`config.mk`:
```
export PLATFORM = asap7
export DESIGN_NAME = binary_to_bcd_converter
export DESIGN_NICKNAME = d
export VERILOG_FILES = /design/src/rtl/bcd_pkg.sv /design/src/rtl/bcd_digit_adjust.sv /design/src/rtl/binary_to_bcd_converter.sv
export SDC_FILE = /design/constraint.sdc
export NUM_CORES = 1
export LEC_CHECK = 0
export ABC_AREA = 1
export BUFFER_PORTS_ARGS = -buffer_cell BUFx2_ASAP7_75t_R
export CORE_MARGIN = 1
export CORE_UTILIZATION = 41
export CORNER = BC
export DETAILED_ROUTE_END_ITERATION = 8
export PLACE_DENSITY = 0.61
export SLEW_MARGIN = 20
export SYNTH_ARGS = -nofsm -noshare
export SYNTH_HDL_FRONTEND = slang
export SYNTH_SLANG_ARGS = --single-unit
```
`constraint.sdc`:
```
# times in ps, capacitances in fF
create_clock -name clk_i -period 200 [get_ports clk_i]
set_input_delay 30 -clock clk_i [delete_from_list [all_inputs] [get_ports clk_i]]
set_output_delay 30 -clock clk_i [all_outputs]
set_load 0.5 [all_outputs]
```
`src/rtl/bcd_pkg.sv`:
```
// ============================================================================
// bcd_pkg : shared types/constants for the binary-to-BCD converter
// Rev 1.0
// ============================================================================
`default_nettype none

package bcd_pkg;

  localparam int BCD_DIGIT_W = 4;

  // Double-dabble correction: a digit >= 5 becomes digit + 3 before the shift
  localparam logic [BCD_DIGIT_W-1:0] BCD_ADJ_MIN = 4'd5;
  localparam logic [BCD_DIGIT_W-1:0] BCD_ADD3    = 4'd3;

  typedef enum logic [1:0] {
    IDLE = 2'd0,
    OP   = 2'd1,
    DONE = 2'd2
  } state_e;

endpackage

`default_nettype wire

```
`src/rtl/bcd_digit_adjust.sv`:
```
// ============================================================================
// bcd_digit_adjust : combinational add-3 correction for one BCD digit
// Rev 1.0
// ============================================================================
`default_nettype none

module bcd_digit_adjust
  import bcd_pkg::*;
(
  input  logic [BCD_DIGIT_W-1:0] digit_i,
  output logic [BCD_DIGIT_W-1:0] digit_o
);

  always_comb begin
    digit_o = (digit_i >= BCD_ADJ_MIN) ? (digit_i + BCD_ADD3) : digit_i;
  end

endmodule

`default_nettype wire

```
`src/rtl/binary_to_bcd_converter.sv`:
```
// ============================================================================
// binary_to_bcd_converter : sequential double-dabble, start/ready/done handshake
// Rev 1.0
// ============================================================================
`default_nettype none

module binary_to_bcd_converter
  import bcd_pkg::*;
#(
  parameter int N      = 13,
  parameter int DIGITS = 4
) (
  input  logic                          clk_i,
  input  logic                          reset_i,
  input  logic                          start_i,
  input  logic [N-1:0]                  binary_i,
  output logic                          ready_o,
  output logic                          done_o,
  output logic [BCD_DIGIT_W*DIGITS-1:0] bcd_o,
  output logic                          overflow_o
);

  localparam int BCD_W = BCD_DIGIT_W * DIGITS;
  localparam int CNT_W = (N > 1) ? $clog2(N) : 1;

  state_e             state_q, state_d;
  logic [N-1:0]       shift_q, shift_d;
  logic [BCD_W-1:0]   work_q, work_d;
  logic [BCD_W-1:0]   bcd_q, bcd_d;
  logic               ovf_q, ovf_d;
  logic               overflow_q, overflow_d;
  logic [CNT_W-1:0]   count_q, count_d;

  logic [BCD_W-1:0]   adj_w;
  logic [BCD_W-1:0]   work_next_w;
  logic               ovf_next_w;

  generate
    for (genvar gi = 0; gi < DIGITS; gi++) begin : g_digit
      bcd_digit_adjust u_adj (
        .digit_i (work_q[gi*BCD_DIGIT_W +: BCD_DIGIT_W]),
        .digit_o (adj_w[gi*BCD_DIGIT_W +: BCD_DIGIT_W])
      );
    end
  endgenerate

  // Anything leaving the top digit is a decade we cannot represent
  assign work_next_w = {adj_w[BCD_W-2:0], shift_q[N-1]};
  assign ovf_next_w  = ovf_q | adj_w[BCD_W-1];

  always_ff @(posedge clk_i) begin
    if (reset_i) begin
      state_q    <= IDLE;
      shift_q    <= '0;
      work_q     <= '0;
      bcd_q      <= '0;
      ovf_q      <= 1'b0;
      overflow_q <= 1'b0;
      count_q    <= '0;
    end else begin
      state_q    <= state_d;
      shift_q    <= shift_d;
      work_q     <= work_d;
      bcd_q      <= bcd_d;
      ovf_q      <= ovf_d;
      overflow_q <= overflow_d;
      count_q    <= count_d;
    end
  end

  always_comb begin
    state_d    = state_q;
    shift_d    = shift_q;
    work_d     = work_q;
    bcd_d      = bcd_q;
    ovf_d      = ovf_q;
    overflow_d = overflow_q;
    count_d    = count_q;
    ready_o    = 1'b0;
    done_o     = 1'b0;

    case (state_q)
      IDLE: begin
        ready_o = 1'b1;
        if (start_i) begin
          shift_d = binary_i;
          work_d  = '0;
          ovf_d   = 1'b0;
          count_d = CNT_W'(N - 1);
          state_d = OP;
        end
      end
      OP: begin
        shift_d = shift_q << 1;
        work_d  = work_next_w;
        ovf_d   = ovf_next_w;
        if (count_q == '0) begin
          bcd_d      = work_next_w;
          overflow_d = ovf_next_w;
          state_d    = DONE;
        end else begin
          count_d = count_q - CNT_W'(1);
        end
      end
      DONE: begin
        done_o  = 1'b1;
        state_d = IDLE;
      end
      default: state_d = IDLE;
    endcase
  end

  assign bcd_o      = bcd_q;
  assign overflow_o = overflow_q;

endmodule

`default_nettype wire
```
==> results of run 1 <==
power by group through the flow:
stage               sequential [mW]  clock (mW)  combinational (mW)
floorplan                     0.475           0               0.187
global placement              0.478           0               0.221
detailed placement            0.479           0               0.220
CTS                           0.463       0.255               0.222
global route                  0.465       0.266               0.231
finish                        0.463       0.250               0.219
metrics by stage:
step / std cells / area [µm²] / util / setup slack (ps)
6_report: 430 / 46.0 / 0.476 / 19.0
2_1_floorplan: 322 / 40.8 / - / 28.8
3_5_place_dp: 421 / 44.9 / 0.465 / 22.1
4_1_cts: 430 / 46.0 / 0.476 / 18.5
5_1_grt: 430 / 46.0 / 0.476 / 9.40
3_3_place_gp: 421 / 44.9 / 0.465 / 21.0
sequential cells by signal, summed over array words and instances (netlist names):
signal      count
bcd_o          16
work_q         16
shift_q        13
count_q         4
state_q         2
overflow_o      1
ovf_q           1
worst max-delay path, cell delays in order, from the launching register on:
cell      delay (ps)
DFFHQNx1          62
NAND2x2           27
INVx4             12
NAND3x2           23
BUFx3             24
NAND2x1            9
AOI21x1            9
worst paths after layout:
kind | to | from
setup / recovery | bcd_o[12] | state_q[1]
hold / removal | shift_q[0] | binary_i[0]
setup reg to reg | bcd_o[12] | state_q[1]
hold reg to reg | shift_q[2] | shift_q[2]
layer usage:
| metal | global-route usage | vias up | wire (µm) |
|---|---|---|---|
| M1 | - | 1078 | - |
| M2 | 0.145 | 1364 | 289 |
| M3 | 0.102 | 98 | 286 |
| M4 | 0.0179 | 20 | 47 |
| M5 | 0.0140 | 0 | 17 |
| M6 | 0 | 0 | 0 |
| M7 | 0 | - | 0 |
cells in the mapped netlist, drive strengths merged:
cell type,n,area share
AO22,3,0.0096
OR2,2,0.0043
OAI21,21,0.060
AO21,8,0.017
BUF,16,0.035
NAND3,2,0.011
NOR2,33,0.072
XOR2,8,0.031
INV,47,0.054
NOR3,1,0.0039
NAND2,63,0.14
DFFHQN,53,0.38
OR3,1,0.0021
OA21,16,0.040
AOI21,24,0.069
AND3,4,0.0086
OAI22,11,0.039
XNOR2,3,0.012
AND2,5,0.011
AOI22,1,0.0036
cells by family (layout without fill, tap and decap cells):
| kind of cell | Yosys count | in the layout | synth area share |
|---|---|---|---|
| buffers and inverters | 63 | 99 | 0.0882 |
| DFF | 53 | 53 | 0.378 |
| AOI/OAI and AO/OA | 84 | 84 | 0.238 |
| and+or+nand+nor | 111 | 111 | 0.252 |
| xor gates and xnor gates | 11 | 11 | 0.0432 |
cell type report:
| type | instances | area share |
|---|---|---|
| clock buffers | 7 | 0.0200 |
| clock inverters | 1 | 0.00159 |
| inverters | 47 | 0.0476 |
| multi-input cells | 206 | 0.474 |
| flip-flops and latches | 53 | 0.336 |
| well taps | 72 | 0.0457 |
| repair buffers | 44 | 0.0752 |
==> out/metrics.csv, run 1 <==
stage,metric,value,unit
power,combinational fraction of design power,0.235,
clock_tree,PostCTS Resize Cnt,0,
placement,DP HPWL,486,µm
timing,Final Cycle Share,0.905,
timing,setup TNS,0,ps
critical_path,Setup CP Type,flop to flop,
yosys,post-synthesis register bit count,53,
global_route,total track usage,0.0570,
power,Clk network pwr share,0.269,
yosys,syn avg cell area,0.127,µm²
routing,Routed WL,640,µm
critical_path,Worst Reg-to-Reg Cells,6,
global_route,largest net degree at the start of global routing,22,
cells_and_area,Antenna Cells,0,
power,sequential share of power,0.497,
timing,Final min period,181,ps
power,Internal Power,0.648,mW
cells_and_area,share of layout cells above drive strength 1,0.268,
yosys,Mapped Area,40.8,µm²
routing,initial DRC count,51,
clock_tree,CTS Buf Count,5,
clock_tree,Clock Sinks,53,
cells_and_area,Fillers,501,
critical_path,r2r setup slk,19,ps
clock_tree,Clock transition at path regs,36,ps
cells_and_area,most frequent cells in the layout,"NAND2x1 (60), DFFHQNx1 (53), INVx1 (42)",
placement,Port Buf Inserts,34,
critical_path,"Req. time, crit path",232,ps
global_route,total global routing overflow,0,
routing,Routed WL per cell,1.49,µm
timing,setup violators final,0,
power,switching share of total power,0.305,
timing,max-slew violations,0,
hold_path,hold crit path type,input pin to flop,
floorplanning,core area,96.6,µm²
clock_tree,Skew-Pair Late Insertion Delay,43,ps
routing,first drt pass iteration count,3,
timing,WHS,8.04,ps
power,cell leakage power,28.2,nW
cells_and_area,"most common cell after layout, fill and taps aside",NAND2x1,
floorplanning,initial core utilization,0.423,
routing,remaining antenna violation count,0,
placement,routability cong.,0.510,
timing,final hold vios,0,
power,Overall Power,0.932,mW
timing,RSZ-0062 raised after global routing,false,
timing,Least-Margin Pin Slew,60.4,ps
clock_tree,# H-tree levels,2,
power,worst vdd ir,5630,µV
power,Switch Pwr,0.284,mW
timing,f_max,5.53,GHz
cells_and_area,Reg area,15.5,µm²
yosys,Mapped Cells,322,
timing,max_slew headroom,0.811,
critical_path,largest fanout on the critical path,7,
critical_path,CP startpoint kind,flop,
run_status,outcome,finished clean,
clock_tree,maximum clock path buffer count,2,
yosys,Yosys warnings,1,
floorplanning,Die Area,144,µm²
floorplanning,die height,12.0,µm
hold_path,Hold Path Depth,3,
routing,DRC,0,
timing,skew final,3.75,ps
global_route,vias in the first global route,2426,
job,Max Cap Viol,0,
floorplanning,Rows,36,
routing,via/cell ratio,5.95,
floorplanning,IO Pins,35,
yosys,"Distinct cells, synth",27,
clock_tree,root buffer cell,BUFx2,
floorplanning,Die X,12.0,µm
critical_path,Critical Path AT,213,ps
routing,vias,2560,
power,PD cells,20300,nW/µm²
cells_and_area,Multi-input gate area,21.8,µm²
yosys,Synthesized Nets,338,
clock_tree,TritonCTS clock tree,built,
cells_and_area,area grow syn2layout,12.6,%
cells_and_area,Final nets,373,
yosys,sequential fraction of the synthesis area,0.378,
clock_tree,"Hold-fix buffers, CTS",1,
clock_tree,postcts setup bufs,0,
global_route,first-pass GRT wire length,1110,µm
critical_path,critical path endpoint category,flop,
No activity file was read; power rests on OpenSTA's default activity.
==> run 2: changes to the inputs <==
--- a/config.mk
+++ b/config.mk
@@ -8,10 +8,11 @@
 export ABC_AREA = 1
 export BUFFER_PORTS_ARGS = -buffer_cell BUFx2_ASAP7_75t_R
 export CORE_MARGIN = 1
-export CORE_UTILIZATION = 41
+export CORE_UTILIZATION = 25
 export CORNER = BC
 export DETAILED_ROUTE_END_ITERATION = 8
-export PLACE_DENSITY = 0.61
+export HOLD_SLACK_MARGIN = 15.0
+export PLACE_DENSITY = 0.43
 export SLEW_MARGIN = 20
 export SYNTH_ARGS = -nofsm -noshare
 export SYNTH_HDL_FRONTEND = slang
==> out/metrics.csv, run 2 (synthesis results as in run 1) <==
stage,metric,value,unit
run_status,outcome,finished clean,
cells_and_area,area grow syn2layout,17.2,%
routing,remaining antenna violation count,0,
cells_and_area,share of layout cells above drive strength 1,0.298,
routing,Routed WL,742,µm
clock_tree,Clock Sinks,53,
power,PD cells,20300,nW/µm²
global_route,vias in the first global route,2499,
cells_and_area,Final nets,388,
cells_and_area,Antenna Cells,0,
global_route,M3 Use GR,0.0743,
floorplanning,Rows,47,
timing,Final min period,179,ps
clock_tree,Skew-Pair Late Insertion Delay,47,ps
clock_tree,maximum clock path buffer count,2,
power,cell leakage power,29.0,nW
global_route,grt peak-use layer,M2,
power,Clk network pwr share,0.290,
timing,RSZ-0062 raised after global routing,false,
floorplanning,die height,14.8,µm
power,sequential share of power,0.474,
global_route,total global routing overflow,0,
global_route,grt M2 use,0.115,
timing,f_max,5.59,GHz
global_route,first-pass GRT wire length,1210,µm
timing,setup violators final,0,
clock_tree,TritonCTS clock tree,built,
cells_and_area,cell area after layout,47.9,µm²
timing,setup TNS,0,ps
routing,vias,2564,
timing,final hold vios,0,
cells_and_area,most frequent cells in the layout,"NAND2x1 (60), DFFHQNx1 (53), BUFx2 (51)",
floorplanning,initial core utilization,0.253,
placement,Port Buf Inserts,34,
global_route,total track usage,0.0445,
critical_path,largest fanout on the critical path,10,
clock_tree,CTS Buf Count,5,
clock_tree,root buffer cell,BUFx4,
routing,initial DRC count,34,
timing,Final Cycle Share,0.895,
critical_path,critical path endpoint category,flop,
routing,DRC,0,
placement,routability cong.,0.520,
floorplanning,IO Pins,35,
routing,Routed WL per cell,1.59,µm
routing,via/cell ratio,5.49,
clock_tree,# H-tree levels,2,
critical_path,CP startpoint kind,flop,
critical_path,Setup CP Type,flop to flop,
power,combinational fraction of design power,0.236,
placement,Placed Area,45.5,µm²
hold_path,hold crit path type,input pin to flop,
power,switching share of total power,0.311,
cells_and_area,Multi-input gate area,21.8,µm²
power,worst vdd ir,4910,µV
cells_and_area,Fillers,762,
cells_and_area,"most common cell after layout, fill and taps aside",NAND2x1,
clock_tree,Clock transition at path regs,26,ps
job,Max Cap Viol,0,
floorplanning,Die X,14.8,µm
placement,DP HPWL,531,µm
critical_path,"Req. time, crit path",245,ps
power,Switch Pwr,0.302,mW
power,Internal Power,0.670,mW
timing,max-slew violations,0,
global_route,grt M4 use,0.0175,
floorplanning,core area,162,µm²
cells_and_area,Reg area,15.5,µm²
timing,max_slew headroom,0.810,
critical_path,Critical Path AT,224,ps
routing,first drt pass iteration count,2,
routing,M3 routed WL,307,µm
routing,M4 wire len,57,µm
timing,skew final,3.93,ps
global_route,largest net degree at the start of global routing,23,
floorplanning,Die Area,218,µm²
clock_tree,postcts setup bufs,0,
timing,WHS,18.9,ps
routing,M2 wire length,362,µm
timing,Least-Margin Pin Slew,60.9,ps
## run 2: timing repair
action / CTS / global route
gates resized for setup: 0 / 0
endpoints found under the hold margin: 13 / 0
hold buffers: 17 / 0
## run 2: final cells by class
cell class / count / share of cell area
Multi-Input combinational cell: 206 / 0.455
Inverter: 47 / 0.0457
Clock inverter: 2 / 0.00365
Timing Repair Buffer: 59 / 0.0959
Sequential cell: 53 / 0.323
Clock buffer: 6 / 0.0198
Tap cell: 94 / 0.0572
## run 2: through the flow
step / cells / setup slack (ps) / utilization / power (mW)
floorplan: 322 / 28.8 / - / 0.661
global placement: 442 / 21.6 / 0.281 / 0.702
detailed placement: 442 / 18.3 / 0.281 / 0.701
CTS: 467 / 22.9 / 0.296 / 0.983
global route: 467 / 15.6 / 0.296 / 1.00
finish: 467 / 21.1 / 0.296 / 0.971
## run 2: power by group through the flow
stage / Clock (mW) / Combinational (mW) / Sequential, mW
floorplan: 0 / 0.187 / 0.475
global placement: 0 / 0.225 / 0.477
detailed placement: 0 / 0.224 / 0.477
CTS: 0.289 / 0.232 / 0.461
global route: 0.299 / 0.242 / 0.463
finish: 0.282 / 0.229 / 0.461
## run 2: worst paths after layout
check                    from    endpoint  slack, ps  depth (start not counted)
setup / recovery   state_q[1]   work_q[6]         21                          5
hold / removal    binary_i[4]  shift_q[4]         19                          5
setup reg to reg   state_q[1]   work_q[6]         21                          5
hold reg to reg   shift_q[12]   work_q[0]         36                          1
## run 2: worst max-delay path, cell delays in order, from the launching register on
cell and delay, ps:
DFFHQNx1 61, OAI21x1 30, NAND2x2 32, INVx2 25, NAND2x1 16, OAI21x1 10
## run 2: metal layers
layer	vias to the layer above	share of wire
M1	1108	-
M2	1360	0.49
M3	76	0.41
M4	20	0.077
M5	0	0.020
M6	0	0
M7	-	0
==> run 3: changes to the inputs <==
--- a/config.mk
+++ b/config.mk
@@ -11,6 +11,7 @@
 export CORE_UTILIZATION = 25
 export CORNER = BC
 export DETAILED_ROUTE_END_ITERATION = 8
+export GPL_TIMING_DRIVEN = 0
 export HOLD_SLACK_MARGIN = 15.0
 export PLACE_DENSITY = 0.43
 export SLEW_MARGIN = 20
==> out/metrics.csv, run 3 (synthesis results as in run 1) <==
stage,metric,value,unit
cells_and_area,most frequent cells in the layout,"BUFx2 (63), NAND2x1 (60), DFFHQNx1 (53)",
clock_tree,Skew-Pair Late Insertion Delay,47,ps
routing,remaining antenna violation count,0,
critical_path,Worst Path Buf+Inv,1,
clock_tree,# H-tree levels,2,
run_status,outcome,finished clean,
routing,vias,2629,
critical_path,"CP delay by family, top",simple AND/OR/NAND/NOR gates,
floorplanning,initial core utilization,0.253,
placement,Placed Cells,449,
clock_tree,maximum clock path buffer count,2,
floorplanning,Die X,14.8,µm
global_route,first-pass GRT wire length,1240,µm
critical_path,Critical-path top delay cell,DFFHQNx1,
global_route,M3 Use GR,0.0804,
timing,setup TNS,0,ps
timing,RSZ-0062 raised after global routing,false,
routing,M4 wire len,56,µm
routing,M2 wire length,367,µm
cells_and_area,"most common cell after layout, fill and taps aside",BUFx2,
critical_path,most frequent CP cell,NAND2x1,
clock_tree,postcts setup bufs,0,
floorplanning,IO Pins,35,
clock_tree,root buffer cell,BUFx4,
clock_tree,Clock transition at path regs,25,ps
placement,Port Buf Inserts,33,
critical_path,crit-path max cell delay,52,ps
clock_tree,Clock Sinks,53,
placement,routability cong.,0.525,
clock_tree,CTS Buf Count,5,
cells_and_area,Fillers,798,
global_route,vias in the first global route,2484,
job,Max Cap Viol,0,
global_route,total global routing overflow,0,
floorplanning,core area,162,µm²
timing,f_max,5.31,GHz
routing,Routed WL per cell,1.65,µm
routing,M3 routed WL,343,µm
placement,dpl ws,11.7,ps
routing,first drt pass iteration count,3,
floorplanning,die height,14.8,µm
critical_path,"Req. time, crit path",235,ps
cells_and_area,Reg area,15.5,µm²
global_route,largest net degree at the start of global routing,19,
timing,setup violators final,0,
cells_and_area,Multi-input gate area,21.8,µm²
global_route,grt M4 use,0.0192,
placement,Placed Area,46.0,µm²
floorplanning,Rows,47,
routing,Routed WL,786,µm
timing,Least-Margin Pin Slew,77.2,ps
timing,Final Cycle Share,0.941,
floorplanning,Die Area,218,µm²
critical_path,largest fanout on the critical path,10,
critical_path,"Cell Chain, Critical Path",NAND2x1 > NOR2x1 > NAND3x2 > BUFx6f > NAND2x1 > AOI21x1,
cells_and_area,cell area after layout,48.2,µm²
global_route,grt peak-use layer,M2,
cells_and_area,share of layout cells above drive strength 1,0.314,
routing,initial DRC count,50,
cells_and_area,area grow syn2layout,18.0,%
critical_path,Setup CP Type,flop to flop,
cells_and_area,Final nets,397,
critical_path,critical path endpoint category,flop,
placement,DP HPWL,558,µm
routing,DRC,0,
global_route,grt M2 use,0.117,
critical_path,Critical Path AT,224,ps
clock_tree,"Hold-fix buffers, CTS",19,
timing,max_slew headroom,0.759,
power,PD cells,19200,nW/µm²
power,cell leakage power,29.5,nW
power,worst vdd ir,4060,µV
timing,Final min period,188,ps
timing,max-slew violations,0,
cells_and_area,Antenna Cells,0,
critical_path,CP startpoint kind,flop,
timing,final hold vios,0,
clock_tree,PostCTS Resize Cnt,0,
timing,setup ws final,11.7,ps
power,Overall Power,0.924,mW
hold_path,hold crit path type,input pin to flop,
routing,via/cell ratio,5.52,
timing,skew final,3.25,ps
global_route,total track usage,0.0469,
cells_and_area,fin cells,476,
clock_tree,TritonCTS clock tree,built,
run 3: cell type report:
class | instances | share of cell area
Multi-Input combinational cell | 206 | 0.452
Sequential cell | 53 | 0.321
Timing Repair Buffer | 52 | 0.0786
Tap cell | 94 | 0.0569
Inverter | 47 | 0.0454
Buffer | 16 | 0.0293
Clock buffer | 5 | 0.0106
Clock inverter | 3 | 0.00665
run 3: stage by stage:
step,hold WS [ps],utilization
2_1_floorplan,32.3,-
3_3_place_gp,35.6,0.284
3_5_place_dp,35.5,0.284
4_1_cts,16.4,0.298
5_1_grt,16.5,0.298
6_report,17.3,0.298
run 3: worst min-delay path, stage by stage:
cell    delay [ps]
BUFx2           10
BUFx3           14
BUFx2           15
NOR2x1           8
run 3: final timing paths:
kind	start	end	slack [ps]	cells past startpoint
worst max-delay path	count_q[0]	bcd_o[4]	12	6
worst min-delay path	reset_i	state_q[1]	17	4
worst max register to register	count_q[0]	bcd_o[4]	12	6
worst min register to register	shift_q[2]	shift_q[2]	37	1
run 3: metal layers:
layer	part of all wire	vias up
M1	-	1126
M2	0.47	1409
M3	0.44	76
M4	0.071	18
M5	0.024	0
M6	0	0
M7	0	-
run 3: power by group:
part	switching, mW	internal (mW)
sequential	0.0193	0.441
combinational	0.137	0.0959
clock	0.156	0.0746
